[src/rtl/load_store_unit.sv]
// Memory-stage load/store unit: aligns stores, holds the data-memory request until resp_b, extends loads.
// Optional MISALIGN_TRAP_EN: misaligned H/W accesses skip memory and report through the misaligned port.
module load_store_unit (
    input  logic        clk,
    input  logic        rst,
    input  logic        req_valid,
    input  logic        req_load,
    input  logic        req_store,
    input  logic [2:0]  funct3,
    input  logic [31:0] addr,
    input  logic [31:0] store_data,
    output logic        stall,
    output logic        done,
    output logic [31:0] load_data,
    output logic        read_b,
    output logic        write,
    output logic [3:0]  wmask,
    output logic [31:0] address_b,
    output logic [31:0] wdata,
    input  logic        resp_b,
    input  logic [31:0] rdata_b
`ifdef MISALIGN_TRAP_EN
    ,
    output logic        misaligned
`endif
);

    localparam logic [1:0] S_IDLE = 2'd0;
    localparam logic [1:0] S_WAIT = 2'd1;
    localparam logic [1:0] S_DONE = 2'd2;

    logic [1:0]  r_state;
    logic [1:0]  w_next_state;
    logic [2:0]  r_funct3;
    logic [1:0]  r_off;
    logic        r_is_store;

    logic        w_accept;
    logic        w_size_b;
    logic        w_size_h;
    logic        w_misalign;
    logic [3:0]  w_store_mask;
    logic [31:0] w_store_data;
    logic [7:0]  w_byte;
    logic [15:0] w_half;
    logic [31:0] w_load_ext;

    assign w_accept = (r_state == S_IDLE) && req_valid && (req_load || req_store);
    assign stall    = w_accept || (r_state == S_WAIT);

    // funct3[1:0] selects the width; 011/110/111 fall through to word
    assign w_size_b = (funct3[1:0] == 2'b00);
    assign w_size_h = (funct3[1:0] == 2'b01);

`ifdef MISALIGN_TRAP_EN
    assign w_misalign = (w_size_h && addr[0]) || (!w_size_b && !w_size_h && (addr[1:0] != 2'b00));
`else
    assign w_misalign = 1'b0;
`endif

    always_comb begin
        w_store_mask = 4'b1111;
        w_store_data = store_data;
        if (w_size_b) begin
            w_store_mask = 4'b0001 << addr[1:0];
            w_store_data = {4{store_data[7:0]}};
        end else if (w_size_h) begin
            w_store_mask = 4'b0011 << {addr[1], 1'b0};
            w_store_data = {2{store_data[15:0]}};
        end
    end

    // Lane extraction from the registered offset; misaligned halfwords use the lane of addr[1]
    always_comb begin
        w_byte = rdata_b[7:0];
        case (r_off)
            2'd1:    w_byte = rdata_b[15:8];
            2'd2:    w_byte = rdata_b[23:16];
            2'd3:    w_byte = rdata_b[31:24];
            default: w_byte = rdata_b[7:0];
        endcase
        w_half = r_off[1] ? rdata_b[31:16] : rdata_b[15:0];
        w_load_ext = rdata_b;
        if (r_funct3[1:0] == 2'b00) begin
            w_load_ext = r_funct3[2] ? {24'd0, w_byte} : {{24{w_byte[7]}}, w_byte};
        end else if (r_funct3[1:0] == 2'b01) begin
            w_load_ext = r_funct3[2] ? {16'd0, w_half} : {{16{w_half[15]}}, w_half};
        end
    end

    always_ff @(posedge clk) begin
        if (rst) begin
            r_state <= S_IDLE;
        end else begin
            r_state <= w_next_state;
        end
    end

    always_comb begin
        w_next_state = r_state;
        case (r_state)
            S_IDLE:  if (w_accept) w_next_state = w_misalign ? S_DONE : S_WAIT;
            S_WAIT:  if (resp_b) w_next_state = S_DONE;
            S_DONE:  w_next_state = S_IDLE;
            default: w_next_state = S_IDLE;
        endcase
    end

    // Registered memory port and completion outputs
    always_ff @(posedge clk) begin
        if (rst) begin
            read_b     <= 1'b0;
            write      <= 1'b0;
            wmask      <= 4'd0;
            address_b  <= 32'd0;
            wdata      <= 32'd0;
            done       <= 1'b0;
            load_data  <= 32'd0;
            r_funct3   <= 3'd0;
            r_off      <= 2'd0;
            r_is_store <= 1'b0;
`ifdef MISALIGN_TRAP_EN
            misaligned <= 1'b0;
`endif
        end else begin
            done <= 1'b0;
`ifdef MISALIGN_TRAP_EN
            misaligned <= 1'b0;
`endif
            case (r_state)
                S_IDLE: begin
                    if (w_accept) begin
                        r_funct3   <= funct3;
                        r_off      <= addr[1:0];
                        r_is_store <= req_store;
                        if (w_misalign) begin
                            done      <= 1'b1;
                            load_data <= 32'd0;
`ifdef MISALIGN_TRAP_EN
                            misaligned <= 1'b1;
`endif
                        end else begin
                            read_b    <= !req_store;
                            write     <= req_store;
                            address_b <= {addr[31:2], 2'b00};
                            wmask     <= req_store ? w_store_mask : 4'd0;
                            wdata     <= req_store ? w_store_data : 32'd0;
                        end
                    end
                end
                S_WAIT: begin
                    if (resp_b) begin
                        read_b    <= 1'b0;
                        write     <= 1'b0;
                        wmask     <= 4'd0;
                        done      <= 1'b1;
                        load_data <= r_is_store ? 32'd0 : w_load_ext;
                    end
                end
                default: ;
            endcase
        end
    end

endmodule

[config.mk]
export PLATFORM = asap7
export DESIGN_NAME = load_store_unit
export DESIGN_NICKNAME = d
export VERILOG_FILES = /design/src/rtl/load_store_unit.sv
export SDC_FILE = /design/constraint.sdc
export NUM_CORES = 1
export LEC_CHECK = 0
export BUFFER_PORTS_ARGS = -buffer_cell BUFx2_ASAP7_75t_R
export CORE_ASPECT_RATIO = 1.5
export CORE_MARGIN = 1.2
export CORE_UTILIZATION = 48
export CORNER = BC
export CTS_BUF_LIST = BUFx8_ASAP7_75t_R BUFx16f_ASAP7_75t_R
export DETAILED_ROUTE_END_ITERATION = 7
export PLACE_DENSITY = 0.87
export SLEW_MARGIN = 20
export SYNTH_ARGS = -nofsm -noshare
export SYNTH_HDL_FRONTEND = slang
export SYNTH_SLANG_ARGS = --single-unit
export TNS_END_PERCENT = 5
[constraint.sdc]
# times in ps, capacitances in fF
create_clock -name clk -period 200 [get_ports clk]
set_input_delay 20 -clock clk [delete_from_list [all_inputs] [get_ports clk]]
set_output_delay 20 -clock clk [all_outputs]
set_load 2 [all_outputs]
==> results.txt, run 1 <==
- The run finished with clean final reports.
- Dividing the detail-routed via count by the number of cells gives 6.88.
- Clock insertion delay at the later pin of the skew report: 43 ps
* Final Instance Count excl. Fillers: approximately 1100
- ANT cells: 0
* Total area of sequential cells: about 32 µm²
* Area Growth Syn to Fin: 22.7%
* # DRC: 0
- Cells resized by post-CTS repair: 0
- Of the available clock period, the critical path in the final layout requires 0.949.
- Fill cells: about 960
* Top post-synthesis cells by area: DFFHQNx1 36%, AND2x2 7.1%, OA21x2 7.0%
- Mean cell area of the mapped netlist: 0.116 µm²
- Detailed router's first-iteration violation count: 189
- Kind of capture point of the worst setup path: output pin
- The initial utilization of the core area, before any placement, comes to 0.491.
- Internal power consumption: 1.40 mW
* Hold slack final: 4.94 ps
* Cell Pwr Density: 19000 nW/µm²
- Top cell type by total area after synthesis: DFFHQNx1
- In the final layout, the multi-input gates occupy between 40 and 50 µm².
- Class of the worst hold path: input pin to register
- Overall global routing resource usage: 0.102
* Detailed-route wire length: roughly 2.2 mm
- Yosys top cell area share: 0.364
- Cells after Synth: approximately 750
- Proportion of power drawn by flip-flops and latches: 0.446
* Total number of clock tree sinks: 109
- Number of distinct library cell variants in the gate-level netlist after synthesis: 24
* Fraction of layout instances using a drive strength above 1: 0.512
* H-tree levels: 3
- Final-report setup violation count: 0
- The total overflow left after global routing is 0.
- Measured along the y axis, the die boundary spans 18.9 µm.
* Routed Antenna Nets: 0
- The clock period could shrink to 190 ps.
- Signal arrival time at the worst endpoint: 170 ps
- Setup total negative slack on the finished layout was measured at 0 ps.
- Largest buffer count on any clock path: 2
- Die Span X: approximately 13 µm
- IR analysis of the VDD net gives a maximum drop of 6.96 mV.
- Fin Clk Skew: 2.91 ps
- The routed layout has 7356 vias.
- Portion of total power attributed to combinational logic: 0.281
* Final RePlAce weighted congestion: roughly 0.54
* Worst-case headroom to the max-slew limit: 0.757
- Final max-slew violation count: 0
* Via count of the first global-routing pass: 6932
- Total count of hold-check failures in the final report: 0
- Leakage power: just under 70 nW
- CTS tree: done
- For this run, the top clock speed supported by timing is 5.27 GHz.
- In the layout the commonest cells are 208 x BUFx2, 136 x INVx1, 109 x DFFHQNx1.
- The worst setup path is of the register to output pin kind.
- The final layout contains 1049 nets.
* Unrepaired setup endpoints after global routing: false
* Area of the core: 178 µm²
- Port buffering added around 210 buffers.
- In this run, placement finished with an instance count of 1050.
- For this run, the number of Yosys warnings is 1.
- Global-route wire length before repair: 3.38 mm
- The number of clock buffers added by TritonCTS is 9.
- Leaving out fill and tap cells, the most frequent cell in the layout is BUFx2.
- Maximum number of pins on one net before global-route repair: 42
* Critical path required time: 180 ps
- Number of detailed-route iterations in the first pass: 3
- Switching Share: 0.310
- Total net switching power: 629 µW
- 209 I/O pins were placed.
* Root Buffer: BUFx8
* Slew at the pin closest to its max-slew limit: 77.6 ps
- Cell Area, Placed: 104 µm²
- WL/cell: 2.05 µm
* Clock power share: 0.273
- Clock input transition at the sequential cells of the worst setup and hold paths: 16 ps
- In this run the worst path has a maximum fanout of 4.
* Die Footprint: 254 µm²
- Detailed placement finished with a half-perimeter wire length of roughly 1.7 mm.
- Sequential fraction of the synthesis area: 0.364
- Critical Path Start Type: register
- After routing the design area is 107 µm².
* Flip-flop and latch count after synthesis: ~110
- The initialized floorplan defines 60 standard-cell rows.
* Max-cap viol count: 0
- Post-Synthesis Cell Area: 87.3 µm²
[registers in the layout, indices dropped and copies added (netlist names)]
register and cells:
wdata 32, done 1, r_funct3 3, r_is_store 1
address_b 30, wmask 4, read_b 1, load_data 32
r_state 2, r_off 2, write 1
[what timing repair did]
| item | CTS | global route |
|---|---|---|
| endpoints found under the setup margin | 1 | 0 |
| setup buffers | 1 | 0 |
| hold endpoints to repair | 2 | 0 |
| hold buffers | 2 | 0 |
[cell usage after synthesis]
cell,number
TIELOx1,1
INVx1,136
OR3x1,12
BUFx3,1
AO21x2,1
BUFx2,62
AND2x2,71
NOR2x1,19
OR2x2,39
AO22x1,7
OA21x2,60
OAI21x1,8
OA211x2,52
AND4x1,16
AO222x2,1
AO21x1,59
NAND2x1,24
AOI211x1,7
AND3x1,6
AO32x1,42
INVx2,1
BUFx6f,2
DFFHQNx1,109
OAI22x1,16
[through the flow]
stage	power (mW)	setup WS (ps)	utilization
2_1_floorplan	1.35	0.604	-
3_3_place_gp	1.50	16.1	0.587
3_5_place_dp	1.50	13.7	0.587
4_1_cts	2.04	10.0	0.603
5_1_grt	2.08	3.15	0.603
6_report	2.03	10.2	0.603
[kinds of logic (layout without fill, tap and decap cells)]
family	after synthesis	in the layout	share of synthesized area
AND/OR/NAND/NOR	187	187	0.190
AO/OA/AOI/OAI	253	253	0.320
buffers and inverters	202	398	0.125
flip-flops	109	109	0.364
other	1	2	0.000501
[final cells by class]
class | instances | area share
multi-input cells | 440 | 0.416
inverters | 137 | 0.0562
clock buffers | 9 | 0.0147
well taps | 120 | 0.0327
repair buffers | 245 | 0.173
tie cells | 2 | 0.000817
clock inverters | 7 | 0.0101
flip-flops and latches | 109 | 0.297
[power groups by stage]
stage	Clock [mW]	Combinational, mW	Sequential [mW]
after CTS	0.557	0.570	0.908
after floorplan	0	0.419	0.936
after detailed placement	0	0.567	0.936
after global placement	0	0.563	0.935
final	0.555	0.570	0.907
after global routing	0.578	0.595	0.909
[worst max-delay path, stage by stage, from the launching register on]
cell and delay [ps]:
DFFHQNx1 44, AND3x1 31, OA21x2 22, AO21x1 12, BUFx2 16
[layer usage]
| layer | vias to the layer above | wire length [µm] | GRT usage | part of all wire |
|---|---|---|---|---|
| M1 | 2910 | - | - | - |
| M2 | 3785 | 666 | 0.189 | 0.30 |
| M3 | 506 | 1080 | 0.208 | 0.50 |
| M4 | 151 | 256 | 0.0455 | 0.12 |
| M5 | 4 | 181 | 0.0566 | 0.083 |
| M6 | 0 | 0 | 0 | 0 |
| M7 | - | 0 | 0 | 0 |
[worst paths after layout]
kind,from,to,slack [ps],cells past startpoint
hold reg to reg,load_data[10],load_data[10],46,2
hold / removal,resp_b,done,5,3
setup / recovery,r_state[0],stall,10,4
setup reg to reg,r_funct3[1],load_data[13],14,6
Power figures use the tool's default switching activity.
==> inputs of run 2 (changes only) <==
--- a/config.mk
+++ b/config.mk
@@ -13,6 +13,7 @@
 export CTS_BUF_LIST = BUFx8_ASAP7_75t_R BUFx16f_ASAP7_75t_R
 export DETAILED_ROUTE_END_ITERATION = 7
 export PLACE_DENSITY = 0.87
+export SETUP_SLACK_MARGIN = 15.0
 export SLEW_MARGIN = 20
 export SYNTH_ARGS = -nofsm -noshare
 export SYNTH_HDL_FRONTEND = slang
==> results.txt, run 2 (synthesis gave the netlist of run 1 again) <==
* Post-route cell area: 107 µm² (about the same)
* Number of detailed-route iterations in the first pass: 4 (was 3)
* Die Span X: 13.4 µm (unchanged)
- Number of vias in the routed layout: 7182 (was 7356)
- Final sum of negative setup slack: 0 ps (unchanged)
* Number of input and output port buffers inserted: 206 (unchanged)
* Final-report setup violation count: 0 (unchanged)
* Unrepaired setup endpoints after global routing: true (was false)
- The upper clock frequency limit came to 5.29 GHz (was 5.27 GHz).
* Average via count per standard cell: 6.76 (was 6.88)
- ANT cells: 0 (unchanged)
- The net count of the finished layout came to 1043 (was 1049).
- The worst clock skew is 2.81 ps (was 2.91 ps).
- The startpoint of the worst setup timing path is r_funct3[1] (was r_state[0]).
* Largest buffer count on any clock path: 2 (unchanged)
- Maximum number of pins on one net before global-route repair: 37 (was 42)
- Die Footprint: 254 µm² (unchanged)
- Most common cell after layout, fill and taps aside: BUFx2 (unchanged)
- Final RePlAce weighted congestion: 0.543 (was 0.541)
* Worst-case headroom to the max-slew limit: 0.738 (was 0.757)
- The count of pins over their slew limit came to 0 (unchanged).
- Outcome: completed (unchanged)
- Detailed router's first-iteration violation count: 213 (was 189)
* Total count of hold-check failures in the final report: 0 (unchanged)
- The data arrival time of the critical path came to 229 ps (was 170 ps).
- The critical hold path startpoint was resp_b (unchanged).
- The layout cell share with drive strength beyond 1 was 0.513 (was 0.512).
- The area after detailed placement was 104 µm² (about the same).
- The type of origin of the critical path is a register (unchanged).
- The TritonCTS clock tree is done (unchanged).
* Endpoint of the worst-slack reg-to-reg timing path: load_data[29] (was load_data[13])
- Clock input transition at the sequential cells of the worst setup and hold paths: 16 ps (about the same)
- Routed Antenna Nets: 0 (unchanged)
- The H-tree depth reported by CTS came to 3 (unchanged).
* Kind of capture point of the worst setup path: register (was output pin)
- Final critical path time including I/O delays and setup: 189 ps (was 190 ps)
- Placed wire-length estimate: 1.67 mm (was 1.71 mm)
* R2R Setup Slk: 11 ps (was 14 ps)
* Reg-to-reg critical path startpoint: r_funct3[1] (unchanged)
- Leakage power: 67.8 nW (was 67.9 nW)
- The final core utilization is 0.601 (was 0.603).
* Worst Hold Depth: 3 (unchanged)
- The initial standard-cell utilization of the core was 0.491 (unchanged).
- The all-layer global routing usage is 0.100 (was 0.102).
- R2R depth: 6 (unchanged)
- The clock tree root buffer cell is BUFx8 (unchanged).
* Row Count: 60 (unchanged)
- The sum of routed wire length over all layers is 2.13 mm (was 2.19 mm).
* Cell Pwr Density: 19000 nW/µm² (about the same)
- The routed wire length per instance came to 2.01 µm (was 2.05 µm).
- The endpoint of the worst hold path is r_state[1] (was done).
* Peak supply drop: 7.87 mV (was 6.96 mV)
- Total Power Consumption: 2.03 mW (about the same)
* Clock insertion delay at the later pin of the skew report: 43 ps (about the same)
- Total number of clock tree sinks: 109 (unchanged)
- # DRC: 0 (unchanged)
* Class of the worst hold path: input pin to register (unchanged)
* Die height: 18.9 µm (unchanged)
- The highest net fanout along the worst path is 16 (was 4).
- Commonest non-fill, non-tap cells in the layout: 207 x BUFx2, 136 x INVx1, 108 x DFFHQNx1 (was 208 x BUFx2, 136 x INVx1, 109 x DFFHQNx1).
* Clock buffer count from CTS: 9 (unchanged)
- Slew at the pin closest to its max-slew limit: 83.9 ps (was 77.6 ps)
* Ratio of final minimum period to clock period: 0.945 (was 0.949)
- Number of buffers inserted by post-CTS setup repair: 0 (was 1)
* Biggest regs: load_data: 32 flops, wdata: 32 flops, address_b: 30 flops (unchanged)
* Max-cap viol count: 0 (unchanged)
- Hold slack final: 5.27 ps (was 4.94 ps)
- The I/O pin count is 209 (unchanged).
* Area Growth Syn to Fin: 22.4% (was 22.7%)
* Via count of the first global-routing pass: 6789 (was 6932)
- Category of the critical setup timing path: register to register (was register to output pin)
- The first-pass GRT wire length is 3.32 mm (was 3.38 mm).
* Critical path required time: 240 ps (was 180 ps)
- The area of the placeable core was 178 µm² (unchanged).
- Total gr overflow: 0 (unchanged)
run 2: cell types whose count changed in the layout (fill, tap and decap cells not counted), sizes merged:
cell and delta:
BUF -6
run 2: stage by stage:
| step | std cells | setup slack (ps) |
|---|---|---|
| 2_1_floorplan | 753 | 11.6 |
| 3_3_place_gp | 1046 | 7.43 |
| 3_5_place_dp | 1046 | 6.33 |
| 4_1_cts | 1063 | 11.5 |
| 5_1_grt | 1063 | 7.43 |
| 6_report | 1063 | 11.0 |
run 2: routing by layer:
metal / up-vias / track usage / share of wire / routed length (µm)
M3: 503 / 0.208 / 0.50 / 1070
M4: 127 / 0.0420 / 0.12 / 253
M2: 3654 / 0.190 / 0.31 / 652
M7: - / 0 / 0 / 0
M5: 0 / 0.0499 / 0.071 / 151
M1: 2898 / - / - / -
M6: 0 / 0 / 0 / 0
run 2: worst max-delay path by stage:
stage	end	slack [ps]
floorplan	load_data[12]	12
global placement	load_data[11]	7
detailed placement	load_data[8]	6
CTS	stall	11
global route	stall	7
finish	load_data[29]	11
run 2: repair_timing:
action,4_1_cts,5_1_grt
hold buffers,1,0
endpoints found under the setup margin,30,26
gates resized for setup,4,1
endpoints found under the hold margin,1,0
run 2: area by class of cell:
cell class / count / area, µm²
Fill cell: 942 / 70.8
Clock buffer: 9 / 1.57
Timing Repair Buffer: 239 / 18.1
Sequential cell: 109 / 31.8
Clock inverter: 7 / 1.11
Inverter: 137 / 6.02
Multi-Input combinational cell: 440 / 44.6
Tie cell: 2 / 0.0875
Tap cell: 120 / 3.50
run 2: worst max-delay path: stages (launching register included):
cell and delay (ps):
DFFHQNx1 41, OA211x2 29, OA211x2 26, AO21x2 28
BUFx4f 24, OA21x2 19, OA21x2 16
run 2: power breakdown:
group	internal, mW	leakage [nW]	switching (mW)	total (mW)
logic	0.277	48.1	0.286	0.563
registers	0.889	17.8	0.0177	0.907
clock network	0.232	1.92	0.324	0.556
total	1.40	67.8	0.627	2.03
==> inputs of run 3 (changes only) <==
--- a/config.mk
+++ b/config.mk
@@ -13,7 +13,7 @@
 export CTS_BUF_LIST = BUFx8_ASAP7_75t_R BUFx16f_ASAP7_75t_R
 export DETAILED_ROUTE_END_ITERATION = 7
 export PLACE_DENSITY = 0.87
-export SETUP_SLACK_MARGIN = 15.0
+export SETUP_SLACK_MARGIN = 50.0
 export SLEW_MARGIN = 20
 export SYNTH_ARGS = -nofsm -noshare
 export SYNTH_HDL_FRONTEND = slang
==> results.txt, run 3 (synthesis gave the netlist of run 1 again) <==
* Final sum of negative setup slack: 0 ps (unchanged)
- Commonest non-fill, non-tap cells in the layout: 208 x BUFx2, 136 x INVx1, 108 x DFFHQNx1 (was 207 x BUFx2, 136 x INVx1, 108 x DFFHQNx1).
- The HPWL reported at the end of detailed placement came to 1.67 mm (unchanged).
- Cell Area, Placed: 104 µm² (unchanged)
- Area Growth Syn to Fin: 23.7% (was 22.4%)
- Switching Share: 0.308 (was 0.310)
* Pre-CTS setup slack: 6.33 ps (unchanged)
- The count of endpoints failing setup in the final report is 0 (unchanged).
- H-tree levels: 3 (unchanged)
- The number of placement rows is 60 (unchanged).
- CTS tree: done (unchanged)
- The count of pins over their slew limit is 0 (unchanged).
- Initial Utilization: 0.491 (unchanged)
* Chain of cells forming the critical path: OA211x2, OA211x2, AO21x2, BUFx6f, OA21x2, OA21x2 (was OA211x2, OA211x2, AO21x2, BUFx4f, OA21x2, OA21x2)
- Critical Path Start Type: register (unchanged)
- The clock slew at the register clock pins of the worst setup and hold paths came to 16 ps (about the same).
- The fraction of the cycle the final worst path needs was 0.921 (was 0.945).
* Root Buffer: BUFx8 (unchanged)
* Biggest regs: load_data: 32 flops, wdata: 32 flops, address_b: 30 flops (unchanged)
* Die Span X: 13.4 µm (unchanged)
* Total gr overflow: 0 (unchanged)
- Routed Antenna Nets: 0 (unchanged)
- Critical path's slowest cell: DFFHQNx1 (unchanged)
- Nets: 1051 (was 1043)
- Clock power share: 0.271 (was 0.274)
- Outcome: completed (unchanged).
- Peak supply drop: 7.82 mV (was 7.87 mV)
- The leakage power of the design came to 69.0 nW (was 67.8 nW).
- The placer congestion estimate came to 0.543 (unchanged).
- The vias per cell came to 6.72 (was 6.76).
- Fill cells: 933 (was 942)
- R2R depth: 6 (unchanged)
- The worst clock skew is 2.82 ps (was 2.81 ps).
* Signal arrival time at the worst endpoint: 224 ps (was 229 ps)
* Largest buffer count on any clock path: 2 (unchanged)
- Number of vias in the routed layout: 7194 (was 7182)
* Clock insertion delay at the later pin of the skew report: 43 ps (about the same)
- Highest achievable clock rate: 5.43 GHz (was 5.29 GHz)
* WL/cell: 2.01 µm (about the same)
- Kind of capture point of the worst setup path: register (unchanged)
* Portion of total power attributed to combinational logic: 0.284 (was 0.278)
- The switching power was 628 µW (was 627 µW).
* Overall global routing resource usage: 0.101 (was 0.100)
* Internal power consumption: 1.41 mW (was 1.40 mW)
* Most common cell after layout, fill and taps aside: BUFx2 (unchanged)
- The worst slew margin relative to its limit is 0.740 (was 0.738).
- Reg-to-reg critical path startpoint: r_funct3[1] (unchanged)
- The layout cell share with drive strength beyond 1 came to 0.516 (was 0.513).
* Category of the critical setup timing path: register to register (unchanged)
* ANT cells: 0 (unchanged)
* Post-route cell area: 108 µm² (was 107 µm²)
* Class of the worst hold path: input pin to register (unchanged)
- Number of input and output port buffers inserted: 206 (unchanged)
- The area of the placeable core came to 178 µm² (unchanged).
* Critical path required time: 240 ps (about the same)
* Cell Pwr Density: 18900 nW/µm² (was 19000 nW/µm²)
* Proportion of power drawn by flip-flops and latches: 0.445 (was 0.448)
- The number of remaining DRC errors was 0 (unchanged).
- The worst path buffer plus inverter count was 1 (unchanged).
* Worst Hold Depth: 3 (unchanged)
* Post-route setup slack: 15.8 ps (was 11.0 ps)
* Via count of the first global-routing pass: 6867 (was 6789)
- The clock period minus worst slack was 184 ps (was 189 ps).
* CP delay by family, top: compound AO/OA/AOI/OAI gates (unchanged)
* Total count of hold-check failures in the final report: 0 (unchanged)
- Detailed-route wire length: 2.15 mm (was 2.13 mm)
* Maximum number of pins on one net before global-route repair: 37 (unchanged)
- Clock buffer count from CTS: 9 (unchanged)
* Largest fanout on the critical path: 16 (unchanged)
* Die height: 18.9 µm (unchanged)
- Slew at the pin closest to its max-slew limit: 83.1 ps (was 83.9 ps)
- The worst reg-to-reg setup slack came to 16 ps (was 11 ps).
- Unrepaired setup endpoints after global routing: true (unchanged)
* Detailed router's first-iteration violation count: 209 (was 213)
- The iteration count of the initial detailed-routing pass came to 4 (unchanged).
- The critical hold path startpoint was resp_b (unchanged).
- Global-route wire length before repair: 3.35 mm (was 3.32 mm)
- Endpoint of the worst-slack reg-to-reg timing path: load_data[31] (was load_data[29])
* I/O pins: 209 (unchanged)
- Total number of clock tree sinks: 109 (unchanged)
- The delay contributed by the slowest stage of the critical path was 44 ps (was 41 ps).
* Die Footprint: 254 µm² (unchanged)
- The endpoint of the worst hold path is r_state[1] (unchanged).
* Max-cap viol count: 0 (unchanged)
-- run 3: changes by cell type in the layout (fill, tap and decap cells not counted) --
| cell | before | now |
|---|---|---|
| BUFx6f | 3 | 6 |
| AND3x4 | 0 | 1 |
| BUFx12f | 0 | 1 |
| BUFx3 | 28 | 31 |
| BUFx2 | 207 | 208 |
| NAND2x1 | 23 | 24 |
| BUFx4f | 1 | 0 |
| AND3x2 | 1 | 0 |
-- run 3: worst max path at each step --
stage | startpoint | endpoint | slack, ps | cells after the start
6_report | r_funct3[1] | load_data[31] | 16 | 6
2_1_floorplan | r_funct3[1] | load_data[12] | 12 | 7
3_3_place_gp | r_funct3[1] | load_data[11] | 7 | 6
4_1_cts | r_funct3[1] | load_data[17] | 19 | 6
3_5_place_dp | r_funct3[1] | load_data[8] | 6 | 6
5_1_grt | r_funct3[1] | load_data[27] | 15 | 6
-- run 3: what timing repair did --
item                                   in CTS  in global routing
pin swaps                                   0                  1
setup buffers                               4                  2
setup endpoints to repair                 104                107
gates resized for setup                     7                  6
hold buffers                                1                  0
cloned                                      1                  1
endpoints found under the hold margin       1                  0
-- run 3: per-stage QoR --
stage	instances	hold slack (ps)	power, mW	utilization
4_1_cts	1068	3.93	2.04	0.605
6_report	1071	5.46	2.04	0.608
5_1_grt	1071	4.49	2.09	0.608
3_5_place_dp	1046	42.7	1.50	0.585
3_3_place_gp	1046	42.6	1.49	0.585
2_1_floorplan	753	31.1	1.36	-
-- run 3: per-layer routing --
layer  global-route usage  wire, µm  vias up
M1                      -         -     2915
M4                 0.0416       263      132
M5                 0.0547       170        0
M2                  0.192       649     3616
M6                      0         0        0
M7                      0         0        -
M3                  0.206      1070      531
-- run 3: final cells by class --
| type | instances | area (µm²) | share of cell area |
|---|---|---|---|
| Timing Repair Buffer | 246 | 19.0 | 0.176 |
| Multi-Input combinational cell | 441 | 44.8 | 0.415 |
| Clock inverter | 7 | 1.11 | 0.0103 |
| Inverter | 137 | 6.02 | 0.0558 |
| Tap cell | 120 | 3.50 | 0.0324 |
| Clock buffer | 9 | 1.57 | 0.0146 |
| Tie cell | 2 | 0.0875 | 0.000811 |
| Sequential cell | 109 | 31.8 | 0.295 |
-- run 3: tightest hold or removal path: stages --
cell    delay [ps]
BUFx2           12
AND3x1          14
AND2x2          14
-- run 3: power by group through the flow --
stage	Combinational, mW	Clock [mW]	Sequential (mW)
6_report	0.579	0.553	0.907
5_1_grt	0.605	0.579	0.909
4_1_cts	0.572	0.558	0.909
3_5_place_dp	0.559	0	0.936
3_3_place_gp	0.556	0	0.936
2_1_floorplan	0.421	0	0.936
